--- src/rtl/branch_ctrl_pkg.sv ---
// Shared rv32i definitions used by the branch controller and its comparator:
// the brOp encodings and the controller state enum.
package rv32i_pkg;

  // brOp encodings; 00XXX means no transfer, 1XXXX is an unconditional jump
  localparam logic [4:0] BR_NONE    = 5'b00000;
  localparam logic [4:0] BR_EQ      = 5'b01000;
  localparam logic [4:0] BR_NE      = 5'b01001;
  localparam logic [4:0] BR_LT      = 5'b01100;
  localparam logic [4:0] BR_GE      = 5'b01101;
  localparam logic [4:0] BR_LTU     = 5'b01110;
  localparam logic [4:0] BR_GEU     = 5'b01111;
  localparam int         BR_JMP_MSB = 4;

  typedef enum logic [1:0] {
    IDLE  = 2'd0,
    EVAL  = 2'd1,
    REDIR = 2'd2
  } brCtrlState_t;

endpackage

--- src/rtl/branch_ctrl_if.sv ---
// Decode request / fetch redirect bundle of the branch controller.
// master = decode+fetch side, slave = branch_ctrl.
interface branch_ctrl_if #(parameter int XLEN = 32);

  logic            req_valid;
  logic            req_ready;
  logic [4:0]      req_brOp;
  logic            req_jalr;
  logic [XLEN-1:0] req_rs1;
  logic [XLEN-1:0] req_rs2;
  logic [XLEN-1:0] req_pc;
  logic [XLEN-1:0] req_imm;
  logic            redir_valid;
  logic            redir_ready;
  logic [XLEN-1:0] redir_pc;
  logic            flush;
  logic            done;
  logic            done_taken;
  logic            misalign;

  modport master (
    output req_valid, req_brOp, req_jalr, req_rs1, req_rs2, req_pc, req_imm,
    output redir_ready,
    input  req_ready, redir_valid, redir_pc, flush, done, done_taken, misalign
  );

  modport slave (
    input  req_valid, req_brOp, req_jalr, req_rs1, req_rs2, req_pc, req_imm,
    input  redir_ready,
    output req_ready, redir_valid, redir_pc, flush, done, done_taken, misalign
  );

endinterface

--- src/rtl/branch_ctrl_cmp.sv ---
// br_cmp: combinational branch condition evaluator.
// Unconditional jumps always take; no-op and undefined encodings never take.
module br_cmp
  import rv32i_pkg::*;
#(
  parameter int XLEN = 32
) (
  input  logic [4:0]      i_brOp,
  input  logic [XLEN-1:0] i_rs1,
  input  logic [XLEN-1:0] i_rs2,
  output logic            o_taken
);

  // Decode the op and evaluate the signed/unsigned relation
  always_comb begin
    o_taken = 1'b0;
    if (i_brOp[BR_JMP_MSB]) begin
      o_taken = 1'b1;
    end else begin
      case (i_brOp)
        BR_EQ:   o_taken = (i_rs1 == i_rs2);
        BR_NE:   o_taken = (i_rs1 != i_rs2);
        BR_LT:   o_taken = ($signed(i_rs1) <  $signed(i_rs2));
        BR_GE:   o_taken = ($signed(i_rs1) >= $signed(i_rs2));
        BR_LTU:  o_taken = (i_rs1 <  i_rs2);
        BR_GEU:  o_taken = (i_rs1 >= i_rs2);
        default: o_taken = 1'b0;
      endcase
    end
  end

endmodule

--- src/rtl/branch_ctrl.sv ---
// branch_ctrl: multi-cycle branch/jump resolution controller.
// IDLE latches a request, EVAL resolves condition and target, REDIR holds
// the redirect until fetch accepts it.
// Optional feature macro: BRANCH_CTRL_STATS_EN adds stat_total/stat_taken.
module branch_ctrl
  import rv32i_pkg::*;
#(
  parameter int XLEN = 32
) (
  input  logic        clk,
  input  logic        rst_n,
  branch_ctrl_if.slave bus
`ifdef BRANCH_CTRL_STATS_EN
  ,
  output logic [31:0] stat_total,
  output logic [31:0] stat_taken
`endif
);

  brCtrlState_t    r_state;
  brCtrlState_t    w_nextState;
  logic [4:0]      r_brOp;
  logic            r_jalr;
  logic [XLEN-1:0] r_rs1;
  logic [XLEN-1:0] r_rs2;
  logic [XLEN-1:0] r_pc;
  logic [XLEN-1:0] r_imm;
  logic [XLEN-1:0] r_redirPc;

  logic [XLEN-1:0] w_base;
  logic [XLEN-1:0] w_sum;
  logic [XLEN-1:0] w_target;
  logic            w_taken;
  logic            w_misal;
  logic            w_accept;
  logic            w_goRedir;
  logic            w_flush;
  logic            w_done;
  logic            w_doneTaken;
  logic            w_misalign;

  br_cmp #(.XLEN(XLEN)) u_cmp (
    .i_brOp  (r_brOp),
    .i_rs1   (r_rs1),
    .i_rs2   (r_rs2),
    .o_taken (w_taken)
  );

  // Target adder works only on latched fields so no req_* input reaches an output
  always_comb begin
    w_base   = r_jalr ? r_rs1 : r_pc;
    w_sum    = w_base + r_imm;
    w_target = r_jalr ? {w_sum[XLEN-1:1], 1'b0} : w_sum;
    w_misal  = (w_target[1:0] != 2'b00);
  end

  assign w_accept  = (r_state == IDLE) && bus.req_valid;
  assign w_goRedir = (r_state == EVAL) && w_taken && !w_misal;

  // State register
  always_ff @(posedge clk or negedge rst_n) begin
    if (!rst_n) begin
      r_state <= IDLE;
    end else begin
      r_state <= w_nextState;
    end
  end

  // Next-state decode
  always_comb begin
    w_nextState = r_state;
    case (r_state)
      IDLE:    if (bus.req_valid) w_nextState = EVAL;
      EVAL:    w_nextState = w_goRedir ? REDIR : IDLE;
      REDIR:   if (bus.redir_ready) w_nextState = IDLE;
      default: w_nextState = IDLE;
    endcase
  end

  // Capture the request fields on accept
  always_ff @(posedge clk or negedge rst_n) begin
    if (!rst_n) begin
      r_brOp <= '0;
      r_jalr <= 1'b0;
      r_rs1  <= '0;
      r_rs2  <= '0;
      r_pc   <= '0;
      r_imm  <= '0;
    end else if (w_accept) begin
      r_brOp <= bus.req_brOp;
      r_jalr <= bus.req_jalr;
      r_rs1  <= bus.req_rs1;
      r_rs2  <= bus.req_rs2;
      r_pc   <= bus.req_pc;
      r_imm  <= bus.req_imm;
    end
  end

  // Hold the redirect target from EVAL until the next redirect
  always_ff @(posedge clk or negedge rst_n) begin
    if (!rst_n) begin
      r_redirPc <= '0;
    end else if (w_goRedir) begin
      r_redirPc <= w_target;
    end
  end

  // Handshake pulses: flush coincides with the redirect being taken by fetch
  always_comb begin
    w_flush     = (r_state == REDIR) && bus.redir_ready;
    w_misalign  = (r_state == EVAL) && w_taken && w_misal;
    w_done      = ((r_state == EVAL) && !w_goRedir) || w_flush;
    w_doneTaken = w_misalign || w_flush;
  end

  assign bus.req_ready   = (r_state == IDLE);
  assign bus.redir_valid = (r_state == REDIR);
  assign bus.redir_pc    = r_redirPc;
  assign bus.flush       = w_flush;
  assign bus.done        = w_done;
  assign bus.done_taken  = w_doneTaken;
  assign bus.misalign    = w_misalign;

`ifdef BRANCH_CTRL_STATS_EN
  logic [31:0] r_statTotal;
  logic [31:0] r_statTaken;

  // Retirement counters, wrapping naturally at 32 bits
  always_ff @(posedge clk or negedge rst_n) begin
    if (!rst_n) begin
      r_statTotal <= '0;
      r_statTaken <= '0;
    end else begin
      if (w_done) r_statTotal <= r_statTotal + 32'd1;
      if (w_done && w_doneTaken) r_statTaken <= r_statTaken + 32'd1;
    end
  end

  assign stat_total = r_statTotal;
  assign stat_taken = r_statTaken;
`endif

endmodule
--- src/flat_wrapper.sv ---
// flat-port wrapper written by rule: the top's interface ports become plain ports
module branch_ctrl_flat import rv32i_pkg::*;
#(
  parameter int XLEN = 32
)
  (clk, rst_n, bus_req_valid, bus_req_brOp, bus_req_jalr, bus_req_rs1, bus_req_rs2, bus_req_pc, bus_req_imm, bus_redir_ready, bus_req_ready, bus_redir_valid, bus_redir_pc, bus_flush, bus_done, bus_done_taken, bus_misalign);
  branch_ctrl_if #(.XLEN(XLEN)) bus_i ();
  input  logic clk;
  input  logic rst_n;
  input wire logic [$bits(bus_i.req_valid)-1:0] bus_req_valid;
  input wire logic [$bits(bus_i.req_brOp)-1:0] bus_req_brOp;
  input wire logic [$bits(bus_i.req_jalr)-1:0] bus_req_jalr;
  input wire logic [$bits(bus_i.req_rs1)-1:0] bus_req_rs1;
  input wire logic [$bits(bus_i.req_rs2)-1:0] bus_req_rs2;
  input wire logic [$bits(bus_i.req_pc)-1:0] bus_req_pc;
  input wire logic [$bits(bus_i.req_imm)-1:0] bus_req_imm;
  input wire logic [$bits(bus_i.redir_ready)-1:0] bus_redir_ready;
  output wire logic [$bits(bus_i.req_ready)-1:0] bus_req_ready;
  output wire logic [$bits(bus_i.redir_valid)-1:0] bus_redir_valid;
  output wire logic [$bits(bus_i.redir_pc)-1:0] bus_redir_pc;
  output wire logic [$bits(bus_i.flush)-1:0] bus_flush;
  output wire logic [$bits(bus_i.done)-1:0] bus_done;
  output wire logic [$bits(bus_i.done_taken)-1:0] bus_done_taken;
  output wire logic [$bits(bus_i.misalign)-1:0] bus_misalign;
  assign bus_i.req_valid = bus_req_valid;
  assign bus_i.req_brOp = bus_req_brOp;
  assign bus_i.req_jalr = bus_req_jalr;
  assign bus_i.req_rs1 = bus_req_rs1;
  assign bus_i.req_rs2 = bus_req_rs2;
  assign bus_i.req_pc = bus_req_pc;
  assign bus_i.req_imm = bus_req_imm;
  assign bus_i.redir_ready = bus_redir_ready;
  assign bus_req_ready = bus_i.req_ready;
  assign bus_redir_valid = bus_i.redir_valid;
  assign bus_redir_pc = bus_i.redir_pc;
  assign bus_flush = bus_i.flush;
  assign bus_done = bus_i.done;
  assign bus_done_taken = bus_i.done_taken;
  assign bus_misalign = bus_i.misalign;
  branch_ctrl #(.XLEN(XLEN)) u_core (.clk(clk), .rst_n(rst_n), .bus(bus_i));
endmodule
--- config.mk ---
export PLATFORM = ihp-sg13g2
export DESIGN_NAME = branch_ctrl_flat
export DESIGN_NICKNAME = d
export VERILOG_FILES = /design/src/rtl/branch_ctrl_pkg.sv /design/src/rtl/branch_ctrl_if.sv /design/src/rtl/branch_ctrl_cmp.sv /design/src/rtl/branch_ctrl.sv /design/src/flat_wrapper.sv
export SDC_FILE = /design/constraint.sdc
export NUM_CORES = 1
export LEC_CHECK = 0
export CAP_MARGIN = 10
export CORE_UTILIZATION = 63
export CTS_CLUSTER_SIZE = 7
export DETAILED_ROUTE_END_ITERATION = 8
export DONT_BUFFER_PORTS = 1
export PLACE_DENSITY = 0.87
export SLEW_MARGIN = 30
export SYNTH_ARGS = -nofsm -noshare
export SYNTH_HDL_FRONTEND = slang
export SYNTH_HIERARCHICAL = 1
export SYNTH_SLANG_ARGS = --single-unit
--- constraint.sdc ---
create_clock -name clk -period 3.24 [get_ports clk]
set_input_delay 0.486 -clock clk [delete_from_list [all_inputs] [get_ports clk]]
set_output_delay 0.486 -clock clk [all_outputs]
set_load 0.1 [all_outputs]
* Yosys cells after proc, flatten, opt, wreduce, memory -nomap -nowiden *
Index checks and enable logic that the tools add are counted.

cells by class
  add/subtract/negate cells = 1
  $lt $le $gt $ge = 4
  equality and inequality tests = 12
  mux-type cells = 8
  reductions and logical operators = 13

operators with widths
  cell                count
  $ge 32x32->1        2
  $lt 32x32->1        2
  $add 32x32->32      1
  $eq 32x32->1        1
  $mux 32             1
  $ne 32x32->1        1
  $eq 5x4->1 const B  6
  $logic_and 1x1->1   6
  $mux 2              3
  $pmux 1 s6          1
  $pmux 2 s3          1
  $ne 2x2->1 const B  2
  $eq 2x1->1 const B  1
  $eq 2x2->1 const B  1
  $logic_not 1->1     2
  $logic_not 2->1     1
  $logic_or 1x1->1    2
  $mux 1              2
  $reduce_and 2->1    1
  $reduce_bool 2->1   1

word-level totals
  flip-flop bits (word level) = 168
  bits of input ports = 138
  output and inout port bits = 38
  word-level logic and storage cells = 46

* Depth between registers and ports, before layout *
Gate-level depths: netlist (run 1).

  depth in word-level cells = 9
  mapped depth = 18

* Hierarchy *
Netlist (run 1), hierarchy kept.

by module, submodules not included
  module       instances  cells an instance  area an instance (µm²)
  branch_ctrl  1          742                15356.9
  br_cmp       1          241                2411.3

* Worst setup path before layout (run 1) *
Ideal clock, no wire load.

  kind = flip-flop to output port
  start point = register u_core.r_rs1[28]
  end point = output bus_done_taken
  data arrival time = 2.547 ns
  required time = 2.754 ns
  setup slack = 0.207 ns
  cell stages (with the launch flop) = 13
  path buffers = 0
  path through = dfrbpq_1 > xnor2_1 > nand4_1 > nor4_2 > nand4_1 > nor4_1 > nor3_1 > xnor2_1 > nand4_1 > nand4_1 > nand3b_1 > nor2b_1 > or2_1

on the way
  longest elaborated chain between the ends = 6
  elaborated cells between the ends (all ways) = 11

ends and longest elaborated chain
  item                                        RTL line               RTL
  from (decl)                                 branch_ctrl.sv:24      logic [XLEN-1:0] r_rs1;
  from (signal assigned)                      branch_ctrl.sv:92      r_rs1 <= bus.req_rs1;
  $ge 32x32->1, or another cell as far along  branch_ctrl_cmp.sv:26  BR_GEU: o_taken = (i_rs1 >= i_rs2);
  $pmux 1 s6 *                                branch_ctrl_cmp.sv:20  case (i_brOp)
  $mux 1 *                                    branch_ctrl_cmp.sv:17  if (i_brOp[BR_JMP_MSB]) begin
  via u_core.w_taken                          branch_ctrl.sv:33      logic w_taken;
  $logic_and 1x1->1 * (2 in a row)            branch_ctrl.sv:111     w_misalign = (r_state == EVAL) && w_taken && w_misal;
  via bus_misalign                            flat_wrapper.sv:24     output wire logic [$bits(bus_i.misalign)-1:0] bus_misalign;
  $logic_or 1x1->1 *                          branch_ctrl.sv:113     w_doneTaken = w_misalign || w_flush;
  to (decl)                                   flat_wrapper.sv:23     output wire logic [$bits(bus_i.done_taken)-1:0] bus_done_taken;

The timed path passes the listed nets; every way through them passes the cells marked *.

* Final worst setup path (run 1) *
  start point = register u_core.r_rs1[22]
  end point = output bus_done

on the way
  longest elaborated chain between the ends = 8
  elaborated cells between the ends (all ways) = 13

ends and longest elaborated chain
  item                                        RTL line               RTL
  $ge 32x32->1, or another cell as far along  branch_ctrl_cmp.sv:26
  $pmux 1 s6 *                                branch_ctrl_cmp.sv:20
  $mux 1 *                                    branch_ctrl_cmp.sv:17
  via u_core.w_taken                          branch_ctrl.sv:33
  $logic_and 1x1->1 * (2 in a row)            branch_ctrl.sv:58      assign w_goRedir = (r_state == EVAL) && w_taken && !w_misal;
  $logic_not 1->1 *                           branch_ctrl.sv:112     w_done = ((r_state == EVAL) && !w_goRedir) || w_flush;
  $logic_and 1x1->1 *                         branch_ctrl.sv:112
  $logic_or 1x1->1 *                          branch_ctrl.sv:112
  to (decl)                                   flat_wrapper.sv:22     output wire logic [$bits(bus_i.done)-1:0] bus_done;

Marks and branches as above.

==> results of run 1 <==
==> per-stage QoR <==
step / cell area (um^2) / utilization (%) / std cells / hold WS, ns / TNS (ns)
2_1_floorplan: 17800 / - / 983 / 0.299 / 0
3_3_place_gp: 17700 / 63.5 / 989 / 0.309 / 0
3_5_place_dp: 17700 / 63.5 / 989 / 0.311 / 0
4_1_cts: 19300 / 69.1 / 1048 / 0.190 / 0
5_1_grt: 19300 / 69.3 / 1050 / 0.162 / -0.0444
6_report: 19300 / 69.3 / 1050 / 0.201 / 0
==> critical path, delay by kind of cell (launching register included) <==
kind	cells	cell delay [ns]
AOI/OAI and AO/OA	4	0.52
buffers and inverters	1	0.15
DFF	1	0.23
muxes	1	0.15
and+or+nand+nor	7	1.22
==> routing by layer <==
layer,share of wire [%],up-vias,routed length (um)
Metal1,-,3725,-
Metal2,51,3448,17300
Metal3,43,306,14700
Metal4,5.9,2,2000
Metal5,0.012,-,4
==> cell families (layout without fill, tap and decap cells) <==
logic type	after synthesis	in the layout
buffers and inverters	81	148
XOR/XNOR	65	65
multiplexers	169	169
flip-flops	168	168
AO/OA/AOI/OAI	157	157
AND/OR/NAND/NOR	343	343
==> layout make-up <==
type / count / area [um^2] / area share, %
timing repair buffer: 52 / 445 / 2.30
sequential: 168 / 8230 / 42.7
clock inverter: 8 / 43.5 / 0.226
inverter: 39 / 212 / 1.10
multi-input combinational: 734 / 8870 / 45.9
clock buffer: 49 / 1500 / 7.79
==> state kept, by name, indices dropped and copies added (netlist names) <==
name,flops
u_core/bus.redir_pc,32
u_core/r_imm,32
u_core/r_pc,32
u_core/r_rs1,32
u_core/r_rs2,32
u_core/r_brOp,5
u_core/r_state,2
u_core/r_jalr,1
==> Yosys cell counts, drive strengths merged, types with 11 or more instances <==
| master | n |
|---|---|
| inv | 39 |
| a21oi | 36 |
| and2 | 20 |
| nand2 | 77 |
| nand2b | 57 |
| nor2 | 48 |
| nand3 | 18 |
| xor2 | 22 |
| xnor2 | 43 |
| mux2 | 169 |
| buf | 42 |
| dfrbpq | 168 |
| a21o | 16 |
| nor2b | 31 |
| a221oi | 30 |
| o21ai | 68 |
| nand4 | 16 |
| or2 | 11 |
| nor3 | 24 |
==> worst paths after layout <==
| kind | end | slack (ns) |
|---|---|---|
| setup reg to reg | u_core/bus.redir_pc[31]$_DFFE_PN0P_ | 0.36 |
| max in group asynchronous | u_core/bus.redir_pc[19]$_DFFE_PN0P_ | 2.81 |
| hold / removal | u_core/r_state[1]$_DFFE_PN0P_ | 0.20 |
| hold reg to reg | u_core/r_pc[30]$_DFFE_PN0P_ | 0.32 |
| min in group asynchronous | u_core/bus.redir_pc[4]$_DFFE_PN0P_ | 0.22 |
| setup / recovery | bus_done | 0.12 |
==> timing repair <==
item,in CTS,in global routing
endpoints found under the setup margin,2,3
gates resized for setup,1,6
pin swaps,2,4
setup buffers,2,2
==> results.toml, run 1 <==
[floorplan]
chipWidth_um = 203
core_um2 = 27900
die_h_um = 203
dieArea_um2 = 41200
io_pins = 176
well_tap_count = 0
floorplan.initialDensity_pct = 63.8
row_count = 44

[setup_path]
crit_path_max_fanout = 5
worstSetupPathType = "register to primary output"
slowest_delay_ns = 0.29
worst_ep_arrival_time_ns = 2.64
endpoint_kind = "primary output"
crit_slowest_cell = "nor4_2"
worstSetupStartpoint = "u_core/r_rs1[22]$_DFFE_PN0P_"
r2r_cells = 16
cp_cell_sequence = "nand2b_2, nand4_1, nor4_2, nand3_1, a221oi_1, a221oi_1, mux2_1, o21ai_1, nand4_1, nand3b_1, nor2_2, o21ai_1, buf_8"
required_ns = 2.75
reg2reg_from = "u_core/r_jalr$_DFFE_PN0P_"
start_kind = "register"

[logic_synthesis]
yosysUniqueCellTypes = 38
synth_comb_area_leader = "simple AND/OR/NAND/NOR gates"
muxShareOfSynthArea_pct = 17.4
synth_top_area_share_pct = 46.3
synth-compound-area-share_pct = 9.40
netlist_top_cells_area = "dfrbpq_1, mux2_1, xnor2_1"
ys.flop_type = "dfrbpq_1"
syn_area_um2 = 17800
synthSimpleGateAreaFrac_pct = 17.8
synthesis.yosys.warnings = 5
ys_seq_area_share_pct = 46.3
synth_cells = 983
syn_avg_cell_area_um2 = 18.1
syn_nets = 1121
yosys.area_share.xor_xnor_pct = 5.31
yosysTopAreaCell = "dfrbpq_1"
ys_ff_latch = 168

[sta]
max_slew_margin_pct = 81.0
post-route-min-period_ns = 3.12
finClkSkew_ns = 0.0124
max_freq_mhz = 320
drv_fanout = 1
setup_viol = 0
hold_viol_final = 0
final_max_slew_viol_count = 0
period_share_pct = 96.4
worst_pin_slew_ns = 0.476
rsz0062_at_grt = "yes"
fin_ws_ns = 0.117

[final_layout]
diodes = 0
final_cell_mix = "dfrbpq_1, mux2_1, nand2_1"
layout_commonest_cell = "dfrbpq_1"
nFillCells = 1181
syn_to_final_growth_pct = 8.65
drive_gt1_share_pct = 8.95
fin_nets = 1182

[drt]
wirelength_mm = 34.0
wl_per_cell_um = 32.4
drc = 0
drt_iter0_markers = 531
vias = 7481
drt-pass1-iter-count = 5
antenna_left = 0
avgViaCountPerCell = 7.12

[cts]
cts_made_buffers = 49
clockBufferDepth = 3
clkTransAtPathRegs_ns = 0.03
clkLatencyLatePin_ns = 0.38
htree_levels = 5
cts_root_buf = "buf_8"
hold_buffers = 0
clock-sinks = 168
cts_tree = "done"

[run_status]
violations = "fanout limit"
status = "finished, violations left"

[hold_path]
min-delay-start = "bus_redir_ready"
hold_class = "input pin to register"
hold_depth = 1

[placement]
gp_congestion = 0.524
dp_hpwl_mm = 25.7
port_buffers = 0
dp_worst_setup_slack_ns = 0.401

[global_route]
grt_pass1_wl_mm = 51.4
grt_use_metal3_pct = 16.6
grt_max_degree = 169
top_usage_layer = "Metal2"
use_metal2_pct = 28.1
grt.overflow.total = 0
grt_pass1_vias = 7216
antenna_found_initial = 0
grt_usage_pct = 11.0
use_metal4_pct = 0.595

[job]
max-cap-violations = 0
Power of run 1 is not shown: default switching activity piles up to over one toggle a cycle in this logic, so the estimate is an artifact.
==> run 2: changes to the inputs <==
--- a/config.mk
+++ b/config.mk
@@ -6,6 +6,7 @@
 export NUM_CORES = 1
 export LEC_CHECK = 0
 export CAP_MARGIN = 10
+export CORE_MARGIN = 20
 export CORE_UTILIZATION = 63
 export CTS_CLUSTER_SIZE = 7
 export DETAILED_ROUTE_END_ITERATION = 8
==> results.toml, run 2 (same netlist as run 1, synthesis figures left out) <==
[drt]
drc = 0
drt-pass1-iter-count = 4
vias = 7454
wl_per_cell_um = 32.5
drt_iter0_markers = 525
avgViaCountPerCell = 7.07
antenna_left = 0
wirelength_mm = 34.3

[cts]
clock-sinks = 168
clockBufferDepth = 3
htree_levels = 5
cts_made_buffers = 49
cts_root_buf = "buf_8"
clkTransAtPathRegs_ns = 0.03
clkLatencyLatePin_ns = 0.37
cts_tree = "done"

[final_layout]
post-route-util_pct = 70.9
nFillCells = 1139
layout_commonest_cell = "dfrbpq_1"
fin_nets = 1187
regArea_um2 = 8230
multi_input_area_um2 = 8870
diodes = 0
drive_gt1_share_pct = 8.53
final_cell_mix = "dfrbpq_1, mux2_1, nand2_1"
syn_to_final_growth_pct = 8.69

[floorplan]
io_pins = 176
chipWidth_um = 208
floorplan.initialDensity_pct = 65.3
row_count = 43
dieArea_um2 = 43200
core_um2 = 27200
die_h_um = 208
well_tap_count = 0

[setup_path]
worstSetupPathType = "register to primary output"
start_kind = "register"
endpoint_kind = "primary output"
required_ns = 2.75
slowest_delay_ns = 0.28
worst_ep_arrival_time_ns = 2.60
rrSetupSlack_ns = 0.33
crit_slowest_cell = "dfrbpq_1"
cp_top_family = "simple AND/OR/NAND/NOR gates"
crit_path_max_fanout = 8
worstSetupStartpoint = "u_core/r_rs1[18]$_DFFE_PN0P_"
cp_cell_sequence = "nand2b_1, nand4_1, buf_2, nor4_2, buf_2, nand3_1, a221oi_1, a221oi_1, mux2_1, o21ai_1, nand4_1, nand3b_1, nor2_1, o21ai_1, buf_4"
crit_buf_inv = 3
reg2reg_from = "u_core/r_rs1[18]$_DFFE_PN0P_"

[sta]
max_freq_mhz = 324
setup_viol = 0
post-route-min-period_ns = 3.09
worst_pin_slew_ns = 0.496
max_slew_margin_pct = 80.2
drv_fanout = 1
hold_viol_final = 0
final_max_slew_viol_count = 0
finClkSkew_ns = 0.00843
period_share_pct = 95.3

[hold_path]
hold_class = "input pin to register"
min-delay-start = "bus_redir_ready"

[global_route]
grt_pass1_wl_mm = 51.3
grt.overflow.total = 0
grt_max_degree = 169
grt_pass1_vias = 7297
grt_usage_pct = 10.6
antenna_found_initial = 0

[run_status]
status = "finished, violations left"
violations = "fanout limit"

[job]
max-cap-violations = 0

[placement]
dp_hpwl_mm = 26.4
gp_congestion = 0.535
port_buffers = 0
-- run 2: per-layer routing --
layer	routed length, um	vias up	GRT usage [%]
Metal5	0	-	0
Metal4	1640	0	0.394
Metal3	14800	231	16.4
Metal2	17900	3481	26.5
Metal1	-	3742	-
-- run 2: worst register-to-register path, stage delays in order, from the launching register on --
cell and delay [ns]:
dfrbpq_1 0.28, nand2b_1 0.12, nand4_1 0.10, buf_2 0.12, nor4_2 0.13, buf_2 0.13, nand3_1 0.08, a221oi_1 0.18
a221oi_1 0.12, mux2_1 0.16, o21ai_1 0.09, nand4_1 0.23, nand3b_1 0.14, buf_1 0.10, or2_1 0.14, buf_1 0.17
buf_1 0.17, buf_1 0.18, nand2_1 0.09, o21ai_1 0.06
-- run 2: per-stage QoR --
stage | hold WS, ns | cell area [um^2] | TNS (ns) | cells | setup WS [ns]
after detailed placement | 0.310 | 17700 | 0 | 990 | 0.380
after CTS | 0.181 | 19200 | 0 | 1047 | 0.0138
after global placement | 0.308 | 17700 | 0 | 990 | 0.423
final | 0.199 | 19300 | 0 | 1055 | 0.153
after global routing | 0.172 | 19300 | -0.0191 | 1055 | -0.0191
after floorplan | 0.299 | 17800 | 0 | 983 | 0.207
-- run 2: layout make-up --
| cell class | count | area share [%] |
|---|---|---|
| clock inverters | 8 | 0.225 |
| repair buffers | 57 | 2.31 |
| multi-input cells | 734 | 46.0 |
| inverters | 39 | 1.10 |
| clock buffers | 49 | 7.79 |
| flip-flops and latches | 168 | 42.6 |
-- run 2: path summary, 6_finish.rpt --
path | endpoint | cells past startpoint
max reg2reg | u_core/bus.redir_pc[7]$_DFFE_PN0P_ | 19
min in group asynchronous | u_core/r_rs1[9]$_DFFE_PN0P_ | 0
max | bus_done | 15
min reg2reg | u_core/r_pc[11]$_DFFE_PN0P_ | 1
max in group asynchronous | u_core/bus.redir_pc[30]$_DFFE_PN0P_ | 0
min | u_core/r_state[1]$_DFFE_PN0P_ | 1
-- run 2: repair_timing --
item                                    CTS  global route
endpoints found under the setup margin    2             3
gates cloned                              0             0
gates resized for setup                   1             3
pin swaps                                 1            11
setup buffers                             0             8
hold endpoints to repair                  0             0
hold buffers                              0             0
Power of run 2 is left out for the same reason.
==> run 3: changes to the inputs <==
--- a/config.mk
+++ b/config.mk
@@ -8,7 +8,7 @@
 export CAP_MARGIN = 10
 export CORE_MARGIN = 20
 export CORE_UTILIZATION = 63
-export CTS_CLUSTER_SIZE = 7
+export CTS_BUF_LIST = sg13g2_buf_16
 export DETAILED_ROUTE_END_ITERATION = 8
 export DONT_BUFFER_PORTS = 1
 export PLACE_DENSITY = 0.87
==> results.toml, run 3 (same netlist as run 1, synthesis figures left out) <==
[floorplan]
dieArea_um2 = 43200
io_pins = 176
core_um2 = 27200
row_count = 43
chipWidth_um = 208
die_h_um = 208
floorplan.initialDensity_pct = 65.3
well_tap_count = 0

[drt]
wirelength_mm = 35.4
avgViaCountPerCell = 7.16
drt_iter0_markers = 494
wl_per_cell_um = 33.7
antenna_left = 0
drc = 0
drt-pass1-iter-count = 5
vias = 7525

[final_layout]
nFillCells = 1059
syn_to_final_growth_pct = 12.5
stdcell_count = 1051
final_area_um2 = 20000
regArea_um2 = 8230
layout_commonest_cell = "dfrbpq_1"
drive_gt1_share_pct = 8.37
multi_input_area_um2 = 8860
final_cell_mix = "dfrbpq_1, mux2_1, nand2_1"
fin_nets = 1183
diodes = 0

[global_route]
grt_pass1_vias = 7326
use_metal4_pct = 0.611
grt_max_degree = 169
top_usage_layer = "Metal2"
grt_pass1_wl_mm = 52.9
grt_use_metal3_pct = 16.5
grt.overflow.total = 0
grt_usage_pct = 10.9
use_metal2_pct = 27.7
antenna_found_initial = 0

[sta]
worst_pin_slew_ns = 0.478
drv_fanout = 1
finClkSkew_ns = 0.00591
rsz0062_at_grt = "no"
post-route-min-period_ns = 3.04
period_share_pct = 93.8
fin_tns_setup_ns = 0
max_freq_mhz = 329
setup_viol = 0
max_slew_margin_pct = 80.9
final_max_slew_viol_count = 0
hold_viol_final = 0

[setup_path]
critPathMostFrequentCell = "nand4_1"
rrSetupSlack_ns = 0.36
crit_slowest_cell = "dfrbpq_1"
worstSetupPathType = "register to primary output"
cp_cell_sequence = "xnor2_1, nand4_1, buf_2, nor4_2, nand4_1, nor4_1, nor3_1, xnor2_1, nand4_1, nand4_1, nand3b_1, buf_1, nor2b_1, buf_2"
endpoint_kind = "primary output"
crit_path_max_fanout = 6
start_kind = "register"
slowest_delay_ns = 0.26
required_ns = 2.75
worst_ep_arrival_time_ns = 2.55

[cts]
clock-sinks = 168
clockBufferDepth = 3
hold_buffers = 0
cts_tree = "done"
cts_root_buf = "buf_16"
clkTransAtPathRegs_ns = 0.02
htree_levels = 5
cts_made_buffers = 49
clkLatencyLatePin_ns = 0.28

[hold_path]
hold_class = "input pin to register"

[placement]
dp.cells = 990
gp_congestion = 0.535
port_buffers = 0
dpl-instance-area_um2 = 17700
dp_hpwl_mm = 26.4

[job]
max-cap-violations = 0

[run_status]
violations = "fanout limit"
status = "finished, violations left"
==> run 3: final cells by class <==
cell class | instances | area share [%]
timing repair buffer | 53 | 2.12
clock inverter | 8 | 0.218
inverter | 39 | 1.06
sequential | 168 | 41.2
multi-input combinational | 734 | 44.3
clock buffer | 49 | 11.1
==> run 3: path summary, 6_finish.rpt <==
| kind | start | end | depth (start not counted) |
|---|---|---|---|
| max | u_core/r_rs1[29]$_DFFE_PN0P_ | bus_misalign | 14 |
| min | bus_redir_ready | u_core/r_state[1]$_DFFE_PN0P_ | 1 |
| max reg2reg | u_core/r_jalr$_DFFE_PN0P_ | u_core/bus.redir_pc[21]$_DFFE_PN0P_ | 15 |
| min reg2reg | u_core/r_pc[25]$_DFFE_PN0P_ | u_core/r_pc[25]$_DFFE_PN0P_ | 1 |
| max in group asynchronous | rst_n | u_core/bus.redir_pc[27]$_DFFE_PN0P_ | 0 |
| min in group asynchronous | rst_n | u_core/r_rs2[8]$_DFFE_PN0P_ | 0 |
==> run 3: repair_timing <==
action,in CTS,in global routing
setup endpoints to repair,0,3
setup buffers,0,4
resized for setup,0,4
==> run 3: stage by stage <==
stage | setup slack [ns] | util (%) | hold slack [ns]
finish | 0.200 | 73.4 | 0.292
global route | 0.00764 | 73.4 | 0.266
CTS | 0.0188 | 73.3 | 0.270
detailed placement | 0.380 | 64.9 | 0.310
global placement | 0.423 | 64.9 | 0.308
floorplan | 0.207 | - | 0.299
==> run 3: layer usage <==
layer / share of wire [%] / wire (um)
Metal5: 0.017 / 6
Metal4: 5.6 / 1980
Metal3: 43 / 15100
Metal2: 52 / 18400
==> run 3: worst max-delay path: cells and delay by family (launching register included) <==
kind / cells / cell delay [ns]
flops: 1 / 0.26
buf+inv: 3 / 0.46
simple gates: 9 / 1.32
xor+xnor: 2 / 0.22
Power of run 3 is left out for the same reason.
